### src/rtl/psl_job_pkg.sv
// psl_job_pkg: shared command codes, reset-sequencer states and jerror bit map.
package psl_job_pkg;
    localparam logic [7:0] CMD_START    = 8'h90;
    localparam logic [7:0] CMD_RESET    = 8'h80;
    localparam logic [7:0] CMD_TIMEBASE = 8'h42;
    localparam int ERR_JCOM_PAR = 0;
    localparam int ERR_JEA_PAR  = 1;
    localparam int ERR_ABORT    = 2;
    localparam int ERR_BUSY     = 3;
    localparam int ERR_ENG_LSB  = 8;
    typedef enum logic [2:0] {IDLE, QUIESCE, PRE, ASSERT, DONE} rst_state_t;
    function automatic int max3(input int a, input int b, input int c);
        return (a > b) ? ((a > c) ? a : c) : ((b > c) ? b : c);
    endfunction
endpackage

### src/rtl/psl_reset_seq.sv
// psl_reset_seq: quiesce, pre-reset wait, engine reset pulse and one-cycle done.
module psl_reset_seq
    import psl_job_pkg::*;
#(
    parameter int QUIESCE_CYCLES   = 1024,
    parameter int PRE_RST_CYCLES   = 4,
    parameter int RST_PULSE_CYCLES = 4
) (
    input  logic i_clk,
    input  logic i_rst_n,
    input  logic i_reset_cmd,
    output logic o_eng_rstb,
    output logic o_reset_done,
    output logic o_idle
);
    localparam int CW = $clog2(max3(QUIESCE_CYCLES, PRE_RST_CYCLES, RST_PULSE_CYCLES) + 1);
    localparam logic [CW-1:0] Q_LAST = CW'(QUIESCE_CYCLES - 1);
    localparam logic [CW-1:0] P_LAST = CW'(PRE_RST_CYCLES - 1);
    localparam logic [CW-1:0] A_LAST = CW'(RST_PULSE_CYCLES - 1);

    rst_state_t      r_state, w_next;
    logic [CW-1:0]   r_cnt, w_cnt_next;
    logic            r_rstb;

    always_comb begin
        w_next = r_state;
        case (r_state)
            QUIESCE: w_next = (r_cnt == Q_LAST) ? PRE : QUIESCE;
            PRE:     w_next = (r_cnt == P_LAST) ? ASSERT : PRE;
            ASSERT:  w_next = (r_cnt == A_LAST) ? DONE : ASSERT;
            default: w_next = IDLE;
        endcase
        if (i_reset_cmd) w_next = QUIESCE;
        w_cnt_next = (i_reset_cmd || w_next != r_state || r_state == IDLE) ? '0 : r_cnt + 1'b1;
    end

    always_ff @(posedge i_clk or negedge i_rst_n) begin
        if (!i_rst_n) begin
            r_state <= IDLE;
            r_cnt   <= '0;
            r_rstb  <= 1'b1;
        end else begin
            r_state <= w_next;
            r_cnt   <= w_cnt_next;
            r_rstb  <= (w_next != ASSERT);
        end
    end

    assign o_eng_rstb   = r_rstb;
    assign o_reset_done = (r_state == DONE);
    assign o_idle       = (r_state == IDLE);
endmodule

### src/rtl/psl_job_ctrl_mc.sv
// psl_job_ctrl_mc: PSL job command decode, multi-engine fan-out and jdone/jerror aggregation.
module psl_job_ctrl_mc
    import psl_job_pkg::*;
#(
    parameter logic [7:0] START_CMD    = CMD_START,
    parameter logic [7:0] RESET_CMD    = CMD_RESET,
    parameter logic [7:0] TIMEBASE_CMD = CMD_TIMEBASE,
    parameter int NUM_ENG          = 4,
    parameter int QUIESCE_CYCLES   = 1024,
    parameter int PRE_RST_CYCLES   = 4,
    parameter int RST_PULSE_CYCLES = 4,
    parameter int CHECK_PARITY     = 1
) (
    input  logic               ha_pclock,
    input  logic               CPU_RESETn,
    input  logic               ha_jval,
    input  logic [7:0]         ha_jcom,
    input  logic               ha_jcompar,
    input  logic [63:0]        ha_jea,
    input  logic               ha_jeapar,
    input  logic [7:0]         ha_croom,
    input  logic [NUM_ENG-1:0] eng_finished,
    input  logic [NUM_ENG-1:0] eng_abort,
    output logic               ah_jrunning,
    output logic               ah_jdone,
    output logic [63:0]        ah_jerror,
    output logic               ah_jcack,
    output logic               ah_jyield,
    output logic               ah_tbreq,
    output logic               ah_paren,
    output logic [63:0]        wed,
    output logic [7:0]         num_credits,
    output logic               eng_start,
    output logic               eng_rstb,
    output logic               reset_cmd_received
);
    logic               w_jcom_ok, w_jea_ok, w_start, w_tb, w_busy, w_start_ok;
    logic               w_rej_new, w_cmp_new, w_rst_done, w_seq_idle;
    logic               w_have_rd, w_have_rej, w_have_cmp, w_free;
    logic               w_sel_rd, w_sel_rej, w_sel_cmp;
    logic [63:0]        w_rej_err, w_cmp_err, w_rej_cand, w_cmp_cand;
    logic [NUM_ENG-1:0] w_fin_n, w_ab_n, r_fin, r_ab;
    logic               r_running, r_jdone, r_tbreq, r_eng_start;
    logic               r_pd_rd, r_pd_rej, r_pd_cmp;
    logic [63:0]        r_jerror, r_wed, r_pd_rej_err, r_pd_cmp_err;
    logic [7:0]         r_credits;

    psl_reset_seq #(
        .QUIESCE_CYCLES   (QUIESCE_CYCLES),
        .PRE_RST_CYCLES   (PRE_RST_CYCLES),
        .RST_PULSE_CYCLES (RST_PULSE_CYCLES)
    ) u_seq (
        .i_clk        (ha_pclock),
        .i_rst_n      (CPU_RESETn),
        .i_reset_cmd  (reset_cmd_received),
        .o_eng_rstb   (eng_rstb),
        .o_reset_done (w_rst_done),
        .o_idle       (w_seq_idle)
    );

    assign w_jcom_ok          = (CHECK_PARITY == 0) || ^{ha_jcom, ha_jcompar};
    assign w_jea_ok           = (CHECK_PARITY == 0) || ^{ha_jea, ha_jeapar};
    assign reset_cmd_received = ha_jval && ha_jcom == RESET_CMD;
    assign w_start            = ha_jval && ha_jcom == START_CMD;
    assign w_tb               = ha_jval && ha_jcom == TIMEBASE_CMD;
    assign w_busy             = r_running || !w_seq_idle;
    assign w_start_ok         = w_start && !w_busy && w_jcom_ok && w_jea_ok;
    assign w_rej_new          = (w_start && !w_start_ok)
                              || (ha_jval && !w_start && !w_tb && !reset_cmd_received && !w_jcom_ok);
    assign w_rej_err          = w_start ? ((64'(w_busy) << ERR_BUSY) | (64'(!w_jea_ok) << ERR_JEA_PAR)
                                           | (64'(!w_jcom_ok) << ERR_JCOM_PAR))
                                        : (64'd1 << ERR_JCOM_PAR);
    // engine inputs only count while a job is already running, so a Start cycle ignores them
    assign w_fin_n            = r_fin | eng_finished;
    assign w_ab_n             = r_ab | eng_abort;
    assign w_cmp_new          = r_running && !reset_cmd_received && (&w_fin_n || |w_ab_n);
    assign w_cmp_err          = (64'(w_ab_n) << ERR_ENG_LSB) | (64'(|w_ab_n) << ERR_ABORT);

    assign w_have_rd  = w_rst_done || r_pd_rd;
    assign w_have_rej = !reset_cmd_received && (w_rej_new || r_pd_rej);
    assign w_have_cmp = !reset_cmd_received && (w_cmp_new || r_pd_cmp);
    assign w_free     = !r_jdone;
    assign w_sel_rd   = w_free && w_have_rd;
    assign w_sel_rej  = w_free && !w_have_rd && w_have_rej;
    assign w_sel_cmp  = w_free && !w_have_rd && !w_have_rej && w_have_cmp;
    assign w_rej_cand = r_pd_rej ? r_pd_rej_err : w_rej_err;
    assign w_cmp_cand = r_pd_cmp ? r_pd_cmp_err : w_cmp_err;

    always_ff @(posedge ha_pclock or negedge CPU_RESETn) begin
        if (!CPU_RESETn) begin
            r_running    <= 1'b0;
            r_jdone      <= 1'b0;
            r_jerror     <= '0;
            r_tbreq      <= 1'b0;
            r_eng_start  <= 1'b0;
            r_wed        <= '0;
            r_credits    <= '0;
            r_fin        <= '0;
            r_ab         <= '0;
            r_pd_rd      <= 1'b0;
            r_pd_rej     <= 1'b0;
            r_pd_cmp     <= 1'b0;
            r_pd_rej_err <= '0;
            r_pd_cmp_err <= '0;
        end else begin
            r_running    <= (reset_cmd_received || w_cmp_new) ? 1'b0 : (w_start_ok || r_running);
            r_eng_start  <= w_start_ok;
            r_tbreq      <= w_tb && w_jcom_ok;
            r_jdone      <= w_sel_rd || w_sel_rej || w_sel_cmp;
            r_jerror     <= w_sel_rej ? w_rej_cand : (w_sel_cmp ? w_cmp_cand : '0);
            r_pd_rd      <= w_have_rd && !w_sel_rd;
            // a fresh event arriving while the held one issues takes over the pending slot
            r_pd_rej     <= w_have_rej && (!w_sel_rej || (r_pd_rej && w_rej_new));
            r_pd_cmp     <= w_have_cmp && (!w_sel_cmp || (r_pd_cmp && w_cmp_new));
            r_pd_rej_err <= (r_pd_rej && !w_sel_rej) ? r_pd_rej_err : w_rej_err;
            r_pd_cmp_err <= (r_pd_cmp && !w_sel_cmp) ? r_pd_cmp_err : w_cmp_err;
            if (w_start_ok) begin
                r_wed     <= ha_jea;
                r_credits <= ha_croom;
                r_fin     <= '0;
                r_ab      <= '0;
            end else if (r_running) begin
                r_fin <= w_fin_n;
                r_ab  <= w_ab_n;
            end
        end
    end

    assign ah_jrunning = r_running;
    assign ah_jdone    = r_jdone;
    assign ah_jerror   = r_jerror;
    assign ah_jcack    = 1'b0;
    assign ah_jyield   = 1'b0;
    assign ah_tbreq    = r_tbreq;
    assign ah_paren    = (CHECK_PARITY != 0);
    assign wed         = r_wed;
    assign num_credits = r_credits;
    assign eng_start   = r_eng_start;
endmodule

### config.mk
export PLATFORM = ihp-sg13g2
export DESIGN_NAME = psl_job_ctrl_mc
export DESIGN_NICKNAME = d
export VERILOG_FILES = /design/src/rtl/psl_job_pkg.sv /design/src/rtl/psl_reset_seq.sv /design/src/rtl/psl_job_ctrl_mc.sv
export SDC_FILE = /design/constraint.sdc
export NUM_CORES = 1
export LEC_CHECK = 0
export ABC_CLOCK_PERIOD_IN_PS = 2800
export BUFFER_PORTS_ARGS = -buffer_cell sg13g2_buf_2
export CAP_MARGIN = 20
export CORE_MARGIN = 25
export CORE_UTILIZATION = 35
export CTS_CLUSTER_SIZE = 6
export DETAILED_ROUTE_END_ITERATION = 10
export GPL_ROUTABILITY_DRIVEN = 1
export GPL_TIMING_DRIVEN = 0
export PLACE_DENSITY = 0.72
export SLEW_MARGIN = 20
export SYNTH_ARGS = -nofsm -noshare
export SYNTH_HDL_FRONTEND = slang
export SYNTH_HIERARCHICAL = 1
export SYNTH_SLANG_ARGS = --single-unit
### constraint.sdc
create_clock -name ha_pclock -period 2.8 [get_ports ha_pclock]
set_input_delay 0.42 -clock ha_pclock [delete_from_list [all_inputs] [get_ports ha_pclock]]
set_output_delay 0.42 -clock ha_pclock [all_outputs]
set_load 0.02 [all_outputs]
==> qor_table.md, run 1 <==
| Quantity | This run |
| --- | --- |
| Critical path's largest stage delay | 350 ps |
| Synthesized instance count | 512 |
| Drt via density | 5.15 |
| Metal4 Use GR | 0% |
| Static Leak | 1050 nW |
| Sw Pwr | 1.18 mW |
| Post-layout total power | 5.80 mW |
| Wl on Metal2 | 14,900 um |
| Worst clock skew | 5.65 ps |
| Outcome | finished with violations |
| # resized after CTS | 0 |
| Final critical-path setup slack | 335 ps |
| Highest achievable clock rate | 406 MHz |
| Global-route track usage on Metal2 | 18.0% |
| Detail-routed net length per standard cell | 30.5 um |
| Internal cell power | 4.61 mW |
| Layer with the highest usage after global routing | Metal2 |
| Area share of the leading cell type in the synthesized netlist | 55.1% |
| CP Class | input pin to register |
| Site row count | 45 |
| Metal3 wirelength from detailed routing | 10,400 um |
| Buffer and inverter count on the worst path | 5 |
| Final Cycle Share | 88.0% |
| Setup repair after global routing missed its margin | no |
| Top-level I/O count | 238 |
| Post-Place Setup Slack | -108 ps |
| Sort of element at the start of the critical path | input pin |
| Cell type with the highest aggregate area in the netlist | sg13g2_dfrbpq_1 |
| Total number of nets in the final design | 927 |
| Req. time, crit path | 3040 ps |
| XOR/XNOR Fraction of Synth Area | 11.4% |
| Width of the chip | 223 um |
| Startpoint of the worst-slack reg-to-reg timing path | u_seq/r_state[2] |
| Post-CTS setup buffer count | 0 |
| Instance area at placement | 12,800 um2 |
| Slack of the worst reg-to-reg path | 840 ps |
| Setup crit start | ha_jea[24] |
| Final Hold Violating Endpoints | 0 |
| Power per cell area | 404 nW/um2 |
| Finished layout cell area | 14,300 um2 |
| Worst Path Max Fanout | 8 |
| Grt ovf | 0 |
| Violated checks | fanout limit |
| Number of violations of the max-capacitance limit | 0 |
| Largest net degree at the start of global routing | 17 |
| Drc violations | 0 |
| Largest buffer count on any clock path | 3 |
| Worst-case hold path end point | num_credits[6] |
| Primary flip-flop cell chosen by synthesis mapping | sg13g2_dfrbpq_1 |
| Proportion of power drawn by the clock network | 40.8% |
| Cells on Worst Hold Path | 2 |
| Kind of cell adding the most delay to the critical path | XOR/XNOR gates |
| # setup viols final | 0 |
| Max-fanout violation count | 1 |
| Commonest cells after routing, fill and taps aside | sg13g2_buf_2 (178), sg13g2_dfrbpq_1 (118), sg13g2_buf_1 (98), sg13g2_mux2_1 (78), sg13g2_xnor2_1 (68) |
| Post-route ant nets | 0 |
| Share of synthesized area spent on multiplexers | 13.5% |
| Sum Neg Setup Slack | 0 ps |
| Number of different library cells in the post-synthesis netlist | 32 |
| Cell occurring most often along the worst timing path | sg13g2_xnor2_1 |
| 1st-pass router iterations | 4 |
| Final period demand of the worst path | 2470 ps |
| Number of violations reported at the end of detailed-routing iteration 0 | 179 |
| CTS Root Cell | sg13g2_buf_8 |
| Worst-skew pair later-pin latency | 370 ps |
| Largest family of logic cells by synthesized area | multiplexers |
| Overall Global Routing Usage | 6.89% |
| H-tree levels | 5 |
| Antenna fix cells | 0 |
| Area of the die | 49,800 um2 |
| Sequential-to-total area share from yosys stat | 55.1% |
| Nature of the critical path endpoint | register |
| Vias in the first global route | 4,816 |
| Synthesized area per cell | 20.5 um2 |
| Post-synthesis to final-layout area growth | 36.7% |
| Net switching share of the total power | 20.4% |
| Crit path cell chain | buf_2 > xnor2_1 > xnor2_1 > xnor2_1 > xnor2_1 > xnor2_1 > xnor2_1 > xnor2_1 > nand2_1 > buf_4 > buf_1 > buf_8 > buf_1 > mux2_1 |
| Compound-Gate Fraction of Synth Area | 3.51% |
| Number of storage elements in the synthesis netlist | 118 |
| Cell depth of the worst flop-to-flop path | 10 |
| Initial Util | 35.8% |
| Worst min-delay path startpoint | ha_croom[6] |
| Post-synthesis cell area | 10,500 um2 |
| Type of the tightest min-delay check | input pin to register |
| Count of pins over their slew limit | 0 |
| Yosys warns | 4 |
| Share of cells above drive strength 1 | 28.9% |
| Wire length of the first global-routing pass | 36,700 um |
| Detailed Route WL | 25,700 um |
| Number of buffers added to fix hold violations after cts | 0 |
| Routed wire length on Metal4 | 279 um |
| Critical path's slowest cell | sg13g2_buf_1 |
| Endpoint of the worst register-to-register path | wed[48] |
| Via Count | 4,336 |
| Worst relative slew slack | 83.1% |
| Slew at the pin closest to its max-slew limit | 423 ps |
| RD Place Congestion | 0.564 |
| Fraction of power consumed by sequential logic | 45.2% |
| Half-perimeter wire length of the detailed placement result | 21,000 um |
| CTS tree | done |
| Metal3 capacity usage during global routing | 10.4% |
| Clock sink count | 118 |
| Signal arrival time at the worst endpoint | 2710 ps |
| Antenna violations before repair | 0 |
| Clock slew at the register clock pins of the worst setup and hold paths | 20 ps |
| Most common cell after layout, fill and taps aside | sg13g2_buf_2 |
| Die boundary height | 223 um |
| Highest ir drop seen on vdd | 5560 uV |
| Comb power frac | 14.0% |
| Count of filler cells inserted in the layout | 1,652 |
| Synth top area cells | sg13g2_dfrbpq_1 (55%), sg13g2_mux2_1 (13%), sg13g2_xnor2_1 (9.4%) |
| TritonCTS Buffers | 49 |
| Port-buffer cells | 178 |
| Fraction of the mapped netlist area in simple logic gates | 9.54% |
| Well tap count | 0 |
| Core Area | 29,300 um2 |
[how the worst max path moves through the flow]
| stage | to | slack [ps] | cells past startpoint |
|---|---|---|---|
| 2_1_floorplan | r_pd_cmp_err[2] | 940 | 11 |
| 3_3_place_gp | r_pd_cmp_err[2] | 470 | 12 |
| 3_5_place_dp | wed[19] | -110 | 14 |
| 4_1_cts | wed[19] | 270 | 14 |
| 5_1_grt | wed[26] | 110 | 14 |
| 6_report | wed[26] | 330 | 14 |
[power by group through the flow]
stage / combinational [mW] / clock (mW) / sequential [mW]
after floorplan: 0.443 / 0 / 2.70
after global placement: 0.789 / 0 / 2.64
after detailed placement: 0.813 / 0 / 2.64
after CTS: 0.817 / 2.39 / 2.62
after global routing: 0.894 / 2.48 / 2.64
final: 0.811 / 2.36 / 2.62
[cell families after synthesis]
logic type | count (synthesis)
flops | 118
simple gates | 111
mux | 78
other cells | 2
buf+inv | 82
compound gates | 39
xor+xnor | 82
[layer usage]
layer	vias to the layer above	share of wire (%)
Metal1	2364	-
Metal2	1928	58
Metal3	44	41
Metal4	0	1.1
Metal5	-	0
[cell usage after synthesis (all sizes together), types with 2 or more instances]
library cell / instances
and3: 2
nand2: 18
mux2: 78
nor3: 11
or2: 6
nand4: 5
nand2b: 5
and4: 3
buf: 72
dfrbpq: 118
nor4: 10
a21oi: 18
xnor2: 68
or4: 2
nor2b: 5
xor2: 14
o21ai: 19
inv: 10
nor2: 36
and2: 7
[final cells by class]
| class | instances | area (um2) | share of cell area [%] |
|---|---|---|---|
| flip-flops and latches | 118 | 5780 | 40.3 |
| multi-input cells | 310 | 3970 | 27.7 |
| repair buffers | 214 | 1880 | 13.1 |
| clock buffers | 49 | 1500 | 10.5 |
| plain buffers | 72 | 659 | 4.60 |
| tie cells | 59 | 428 | 2.99 |
| inverters | 10 | 56.2 | 0.392 |
| clock inverters | 10 | 54.4 | 0.380 |
[worst register-to-register path: cells and delay by family (launching register included)]
family | cells | stage delay, ps
multiplexers | 1 | 190
AND/OR/NAND/NOR | 4 | 560
buffers and inverters | 5 | 910
flip-flops | 1 | 180
[metrics by stage]
step | hold WS [ps] | cells | utilization (%)
finish | 247 | 842 | 48.9
global route | 209 | 842 | 48.9
CTS | 221 | 842 | 48.9
detailed placement | 275 | 783 | 43.6
global placement | 271 | 747 | 42.7
floorplan | 262 | 569 | -
[registers in the layout (all words and copies together), names as in the netlist]
signal            flops
ah_jrunning           1
r_ab                  4
ah_jdone              1
r_pd_cmp              1
r_pd_rej              1
ah_jerror             8
u_seq/r_cnt          11
r_fin                 4
r_pd_cmp_err          5
eng_start             1
u_seq/r_state         3
num_credits           8
wed                  64
r_pd_rej_err          3
r_pd_rd               1
ah_tbreq              1
u_seq/o_eng_rstb      1
Note: power is estimated with default switching activity, not from simulation.
==> run 2, diff against run 1 <==
PLACE_DENSITY = 0.71   (was 0.72)
==> run 2 against run 1 <==
Against the previous run: sequential cell count did not move; global-route usage increased by 0.15 points; the run still ends with fanout limit unresolved; setup slack about the same; power about the same; first-iteration DRC count is 13% higher; clock skew up 1.1 ps; non-clock buffer count grew 2; combinational power is essentially flat; via count increased by 1.0%; hold slack improved by 2.6 ps; highest routed layer unchanged; critical path type unchanged.
==> qor_table.md, run 2 (synthesis gave the netlist of run 1 again) <==
| Quantity | This run |
| --- | --- |
| 1st-pass router iterations | 4 |
| Via Count | 4,380 |
| Overall Global Routing Usage | 7.04% |
| Metal4 Use GR | 0.215% |
| Outcome | finished with violations |
| Final period demand of the worst path | 2460 ps |
| Largest buffer count on any clock path | 3 |
| Most common cell after layout, fill and taps aside | sg13g2_buf_2 |
| Number of buffers added to fix hold violations after cts | 0 |
| Sort of element at the start of the critical path | input pin |
| H-tree levels | 5 |
| Setup repair after global routing missed its margin | no |
| Initial Util | 35.8% |
| Detailed Route WL | 26,200 um |
| Clock sink count | 118 |
| Worst clock skew | 6.77 ps |
| Signal arrival time at the worst endpoint | 2710 ps |
| TritonCTS Buffers | 49 |
| Area of the die | 49,800 um2 |
| Detail-routed net length per standard cell | 31.0 um |
| Worst-skew pair later-pin latency | 370 ps |
| Violated checks | fanout limit |
| Post-placement cell count | 785 |
| Commonest cells after routing, fill and taps aside | sg13g2_buf_2 (178), sg13g2_dfrbpq_1 (118), sg13g2_buf_1 (100), sg13g2_mux2_1 (78), sg13g2_xnor2_1 (68) |
| Type of the tightest min-delay check | input pin to register |
| Number of violations of the max-capacitance limit | 0 |
| Antenna violations before repair | 0 |
| Drt via density | 5.19 |
| Worst relative slew slack | 84.0% |
| Slew at the pin closest to its max-slew limit | 401 ps |
| Number of flip-flops in the largest register | 64 |
| Metal3 capacity usage during global routing | 12.4% |
| Highest ir drop seen on vdd | 6250 uV |
| Wl on Metal2 | 13,100 um |
| Count of pins over their slew limit | 0 |
| Share of cells above drive strength 1 | 28.8% |
| Global-route track usage on Metal2 | 16.0% |
| Site row count | 45 |
| Wire length of the first global-routing pass | 37,500 um |
| Well tap count | 0 |
| Post-synthesis to final-layout area growth | 36.8% |
| Routed wire length on Metal4 | 339 um |
| Antenna fix cells | 0 |
| Number of violations reported at the end of detailed-routing iteration 0 | 203 |
| CTS tree | done |
| Half-perimeter wire length of the detailed placement result | 21,600 um |
| Drc violations | 0 |
| # resized after CTS | 0 |
| Vias in the first global route | 5,009 |
| Power per cell area | 404 nW/um2 |
| Die boundary height | 223 um |
| Total number of nets in the final design | 929 |
| # setup viols final | 0 |
| Top-level I/O count | 238 |
| Largest net degree at the start of global routing | 17 |
| Core Area | 29,300 um2 |
| Max-fanout violation count | 1 |
| Final Instance Count excl. Fillers | 844 |
| Static Leak | 1050 nW |
| Layer with the highest usage after global routing | Metal2 |
| Port-buffer cells | 178 |
| Final Hold Violating Endpoints | 0 |
| Highest achievable clock rate | 406 MHz |
| Post-Place Setup Slack | -167 ps |
| Clock slew at the register clock pins of the worst setup and hold paths | 20 ps |
| Final critical-path setup slack | 335 ps |
| Final Cycle Share | 88.0% |
| Worst Path Max Fanout | 8 |
| Grt ovf | 0 |
| Post-route ant nets | 0 |
| Width of the chip | 223 um |
| Nature of the critical path endpoint | register |
| CTS Root Cell | sg13g2_buf_8 |
| RD Place Congestion | 0.602 |
| Req. time, crit path | 3040 ps |
| Metal3 wirelength from detailed routing | 12,700 um |
| Post-CTS setup buffer count | 0 |
| CP Class | input pin to register |
run 2: final timing paths:
check | startpoint | endpoint | slack (ps) | cells after the start
worst max-delay path | ha_jea[51] | wed[53] | 340 | 14
worst min-delay path | ha_croom[0] | num_credits[0] | 250 | 2
worst max register to register | u_seq/r_state[2] | wed[53] | 850 | 10
worst min register to register | r_fin[0] | r_fin[0] | 280 | 2
max in group asynchronous | CPU_RESETn | u_seq/r_cnt[6] | 1620 | 5
min in group asynchronous | CPU_RESETn | wed[46] | 430 | 2
run 2: worst max-delay path: stages:
cell and delay (ps):
sg13g2_buf_2 60, sg13g2_xnor2_1 170, sg13g2_xnor2_1 140, sg13g2_xnor2_1 130, sg13g2_xnor2_1 120, sg13g2_xnor2_1 110
sg13g2_xnor2_1 130, sg13g2_xnor2_1 210, sg13g2_nand2_1 70, sg13g2_buf_4 120, sg13g2_buf_1 330, sg13g2_buf_8 180
sg13g2_buf_1 270, sg13g2_mux2_1 230
run 2: report_power, final:
part,total (mW),internal [mW],switching [mW]
clock,2.37,1.70,0.666
sequential,2.62,2.56,0.0630
combinational,0.811,0.357,0.454
total,5.80,4.61,1.18
run 2: final cells by class:
cell class / count / area (um2)
sequential: 118 / 5780
tie: 59 / 428
clock buffer: 49 / 1500
clock inverter: 10 / 54.4
timing repair buffer: 216 / 1890
buffer: 72 / 659
fill: 1659 / 15000
inverter: 10 / 56.2
multi-input combinational: 310 / 3970
run 2: through the flow:
stage | util [%] | power, mW | area [um2] | hold WS (ps) | setup TNS [ps]
after floorplan | - | 3.14 | 10900 | 262 | 0
after detailed placement | 43.6 | 3.45 | 12800 | 278 | -4330
after global routing | 48.9 | 6.01 | 14300 | 219 | 0
after global placement | 42.7 | 3.43 | 12500 | 272 | 0
final | 48.9 | 5.80 | 14300 | 249 | 0
after CTS | 48.9 | 5.83 | 14300 | 227 | 0
run 2: routing by layer:
metal	share of wire, %	vias to the layer above
Metal1	-	2364
Metal2	50	1968
Metal3	49	48
Metal4	1.3	0
Metal5	0	-
==> run 3, diff against run 2 <==
CTS_BUF_LIST = sg13g2_buf_8   (was not set)
PLACE_DENSITY = not set   (was 0.71)
PLACE_DENSITY_LB_ADDON = 0.08   (was not set)
==> run 3 against run 2 <==
Against the previous run: the flow still finishes with violations (fanout limit); cell count decreased by 0.24%; sequential share of layout area increased by 1.0 points; critical path depth unchanged; clock power decreased by 21%; count of clock-buffer cells in the layout unchanged; critical path type unchanged; largest power group unchanged.
==> qor_table.md, run 3 (synthesis gave the netlist of run 1 again) <==
| Quantity | This run |
| --- | --- |
| CP Class | input pin to register |
| Post-synthesis to final-layout area growth | 33.4% |
| Number of buffers added to fix hold violations after cts | 0 |
| Share of cells above drive strength 1 | 28.9% |
| Power per cell area | 380 nW/um2 |
| Clock sink count | 118 |
| Signal arrival time at the worst endpoint | 2690 ps |
| Total number of nets in the final design | 927 |
| Width of the chip | 223 um |
| Post-layout total power | 5.31 mW |
| Port-buffer cells | 178 |
| Largest buffer count on any clock path | 3 |
| Half-perimeter wire length of the detailed placement result | 22,000 um |
| Highest ir drop seen on vdd | 6500 uV |
| # setup viols final | 0 |
| Drc violations | 0 |
| Slew at the pin closest to its max-slew limit | 382 ps |
| Count of filler cells inserted in the layout | 1,705 |
| Count of pins over their slew limit | 0 |
| Nature of the critical path endpoint | register |
| Wire length of the first global-routing pass | 37,300 um |
| Sort of element at the start of the critical path | input pin |
| Wl on Metal2 | 14,000 um |
| Metal3 wirelength from detailed routing | 12,100 um |
| Worst clock skew | 5.09 ps |
| Clock slew at the register clock pins of the worst setup and hold paths | 20 ps |
| Type of the tightest min-delay check | register to register |
| CTS Root Cell | sg13g2_buf_8 |
| Crit path cell chain | buf_2 > xnor2_1 > xnor2_1 > xnor2_1 > xnor2_1 > xnor2_1 > xnor2_1 > xnor2_1 > nand2_1 > buf_4 > buf_1 > buf_8 > buf_1 > mux2_1 |
| Core Area | 29,300 um2 |
| Critical path's largest stage delay | 320 ps |
| Final period demand of the worst path | 2500 ps |
| Highest achievable clock rate | 399 MHz |
| Number of violations reported at the end of detailed-routing iteration 0 | 173 |
| Number of flip-flops in the largest register | 64 |
| Finished layout cell area | 14,000 um2 |
| Worst relative slew slack | 84.8% |
| Antenna violations before repair | 0 |
| Vias in the first global route | 4,938 |
| Hold slack | 282 ps |
| 1st-pass router iterations | 4 |
| Drt via density | 5.28 |
| RD Place Congestion | 0.554 |
| Post-CTS setup buffer count | 0 |
| Max-fanout violation count | 1 |
| Register area | 5780 um2 |
| Die boundary height | 223 um |
| Area of the multi-input gates | 3970 um2 |
| H-tree levels | 5 |
| TritonCTS Buffers | 49 |
| Cell occurring most often along the worst timing path | sg13g2_xnor2_1 |
| Instance area at placement | 12,800 um2 |
| Detailed Route WL | 26,400 um |
| Post-route ant nets | 0 |
| Site row count | 45 |
| Violated checks | fanout limit |
| Area of the die | 49,800 um2 |
| Most common cell after layout, fill and taps aside | sg13g2_buf_2 |
| Final critical-path setup slack | 296 ps |
| CTS tree | done |
| Worst-skew pair later-pin latency | 300 ps |
| Setup repair after global routing missed its margin | no |
| Well tap count | 0 |
| Critical path's slowest cell | sg13g2_buf_1 |
| Number of violations of the max-capacitance limit | 0 |
| Req. time, crit path | 2980 ps |
| Post-Place Setup Slack | -173 ps |
| Top-level I/O count | 238 |
| Commonest cells after routing, fill and taps aside | sg13g2_buf_2 (178), sg13g2_dfrbpq_1 (118), sg13g2_buf_1 (98), sg13g2_mux2_1 (78), sg13g2_xnor2_1 (68) |
| Largest net degree at the start of global routing | 17 |
| Routed wire length on Metal4 | 234 um |
| Initial Util | 35.8% |
| Final Hold Violating Endpoints | 0 |
| Static Leak | 1060 nW |
| Grt ovf | 0 |
| Outcome | finished with violations |
| Via Count | 4,443 |
| # resized after CTS | 0 |
| Overall Global Routing Usage | 7.00% |
| Worst Path Max Fanout | 8 |
| Detail-routed net length per standard cell | 31.3 um |
| Final Cycle Share | 89.4% |
| Antenna fix cells | 0 |
## run 3: cell count changes in the layout (fill, tap and decap cells not counted)
cell and change:
sg13g2_buf_8 +16, sg13g2_buf_16 -16, sg13g2_buf_1 -2
## run 3: stage by stage
| stage | cells | setup TNS, ps | util [%] |
|---|---|---|---|
| after detailed placement | 783 | -4910 | 43.6 |
| after global placement | 747 | 0 | 42.7 |
| after CTS | 842 | 0 | 47.7 |
| after floorplan | 569 | 0 | - |
| after global routing | 842 | 0 | 47.7 |
| final | 842 | 0 | 47.7 |
## run 3: critical path, delay by kind of cell
kind / cells / cell delay (ps)
xor+xnor: 7 / 1040
buf+inv: 5 / 920
mux: 1 / 220
simple gates: 1 / 70
## run 3: routing by layer
metal   vias to the layer above  share of wire, %  track usage, %
Metal1                     2367                 -               -
Metal2                     2017                53            16.8
Metal3                       55                46            11.7
Metal4                        4              0.89          0.0537
Metal5                        -             0.076               0
## run 3: where the power goes
| part | internal, mW | switching [mW] |
|---|---|---|
| combinational | 0.356 | 0.457 |
| sequential | 2.56 | 0.0645 |
| clock | 1.29 | 0.585 |
| total | 4.20 | 1.11 |
## run 3: final timing paths
| kind | end | cells after the start | start | slack, ps |
|---|---|---|---|---|
| max | wed[25] | 14 | ha_jea[17] | 300 |
| min | r_pd_rej_err[3] | 2 | r_pd_rej_err[3] | 280 |
| max reg2reg | wed[25] | 10 | u_seq/r_state[2] | 870 |
| min reg2reg | r_pd_rej_err[3] | 2 | r_pd_rej_err[3] | 280 |
| max in group asynchronous | num_credits[0] | 5 | CPU_RESETn | 1560 |
| min in group asynchronous | wed[7] | 2 | CPU_RESETn | 520 |
## run 3: layout make-up
class                           instances  area share, %
Buffer                                 72           4.71
Multi-Input combinational cell        310           28.4
Inverter                               10          0.402
Timing Repair Buffer                  214           13.4
Tie cell                               59           3.06
Clock inverter                         10          0.389
Clock buffer                           49           8.27
Sequential cell                       118           41.3
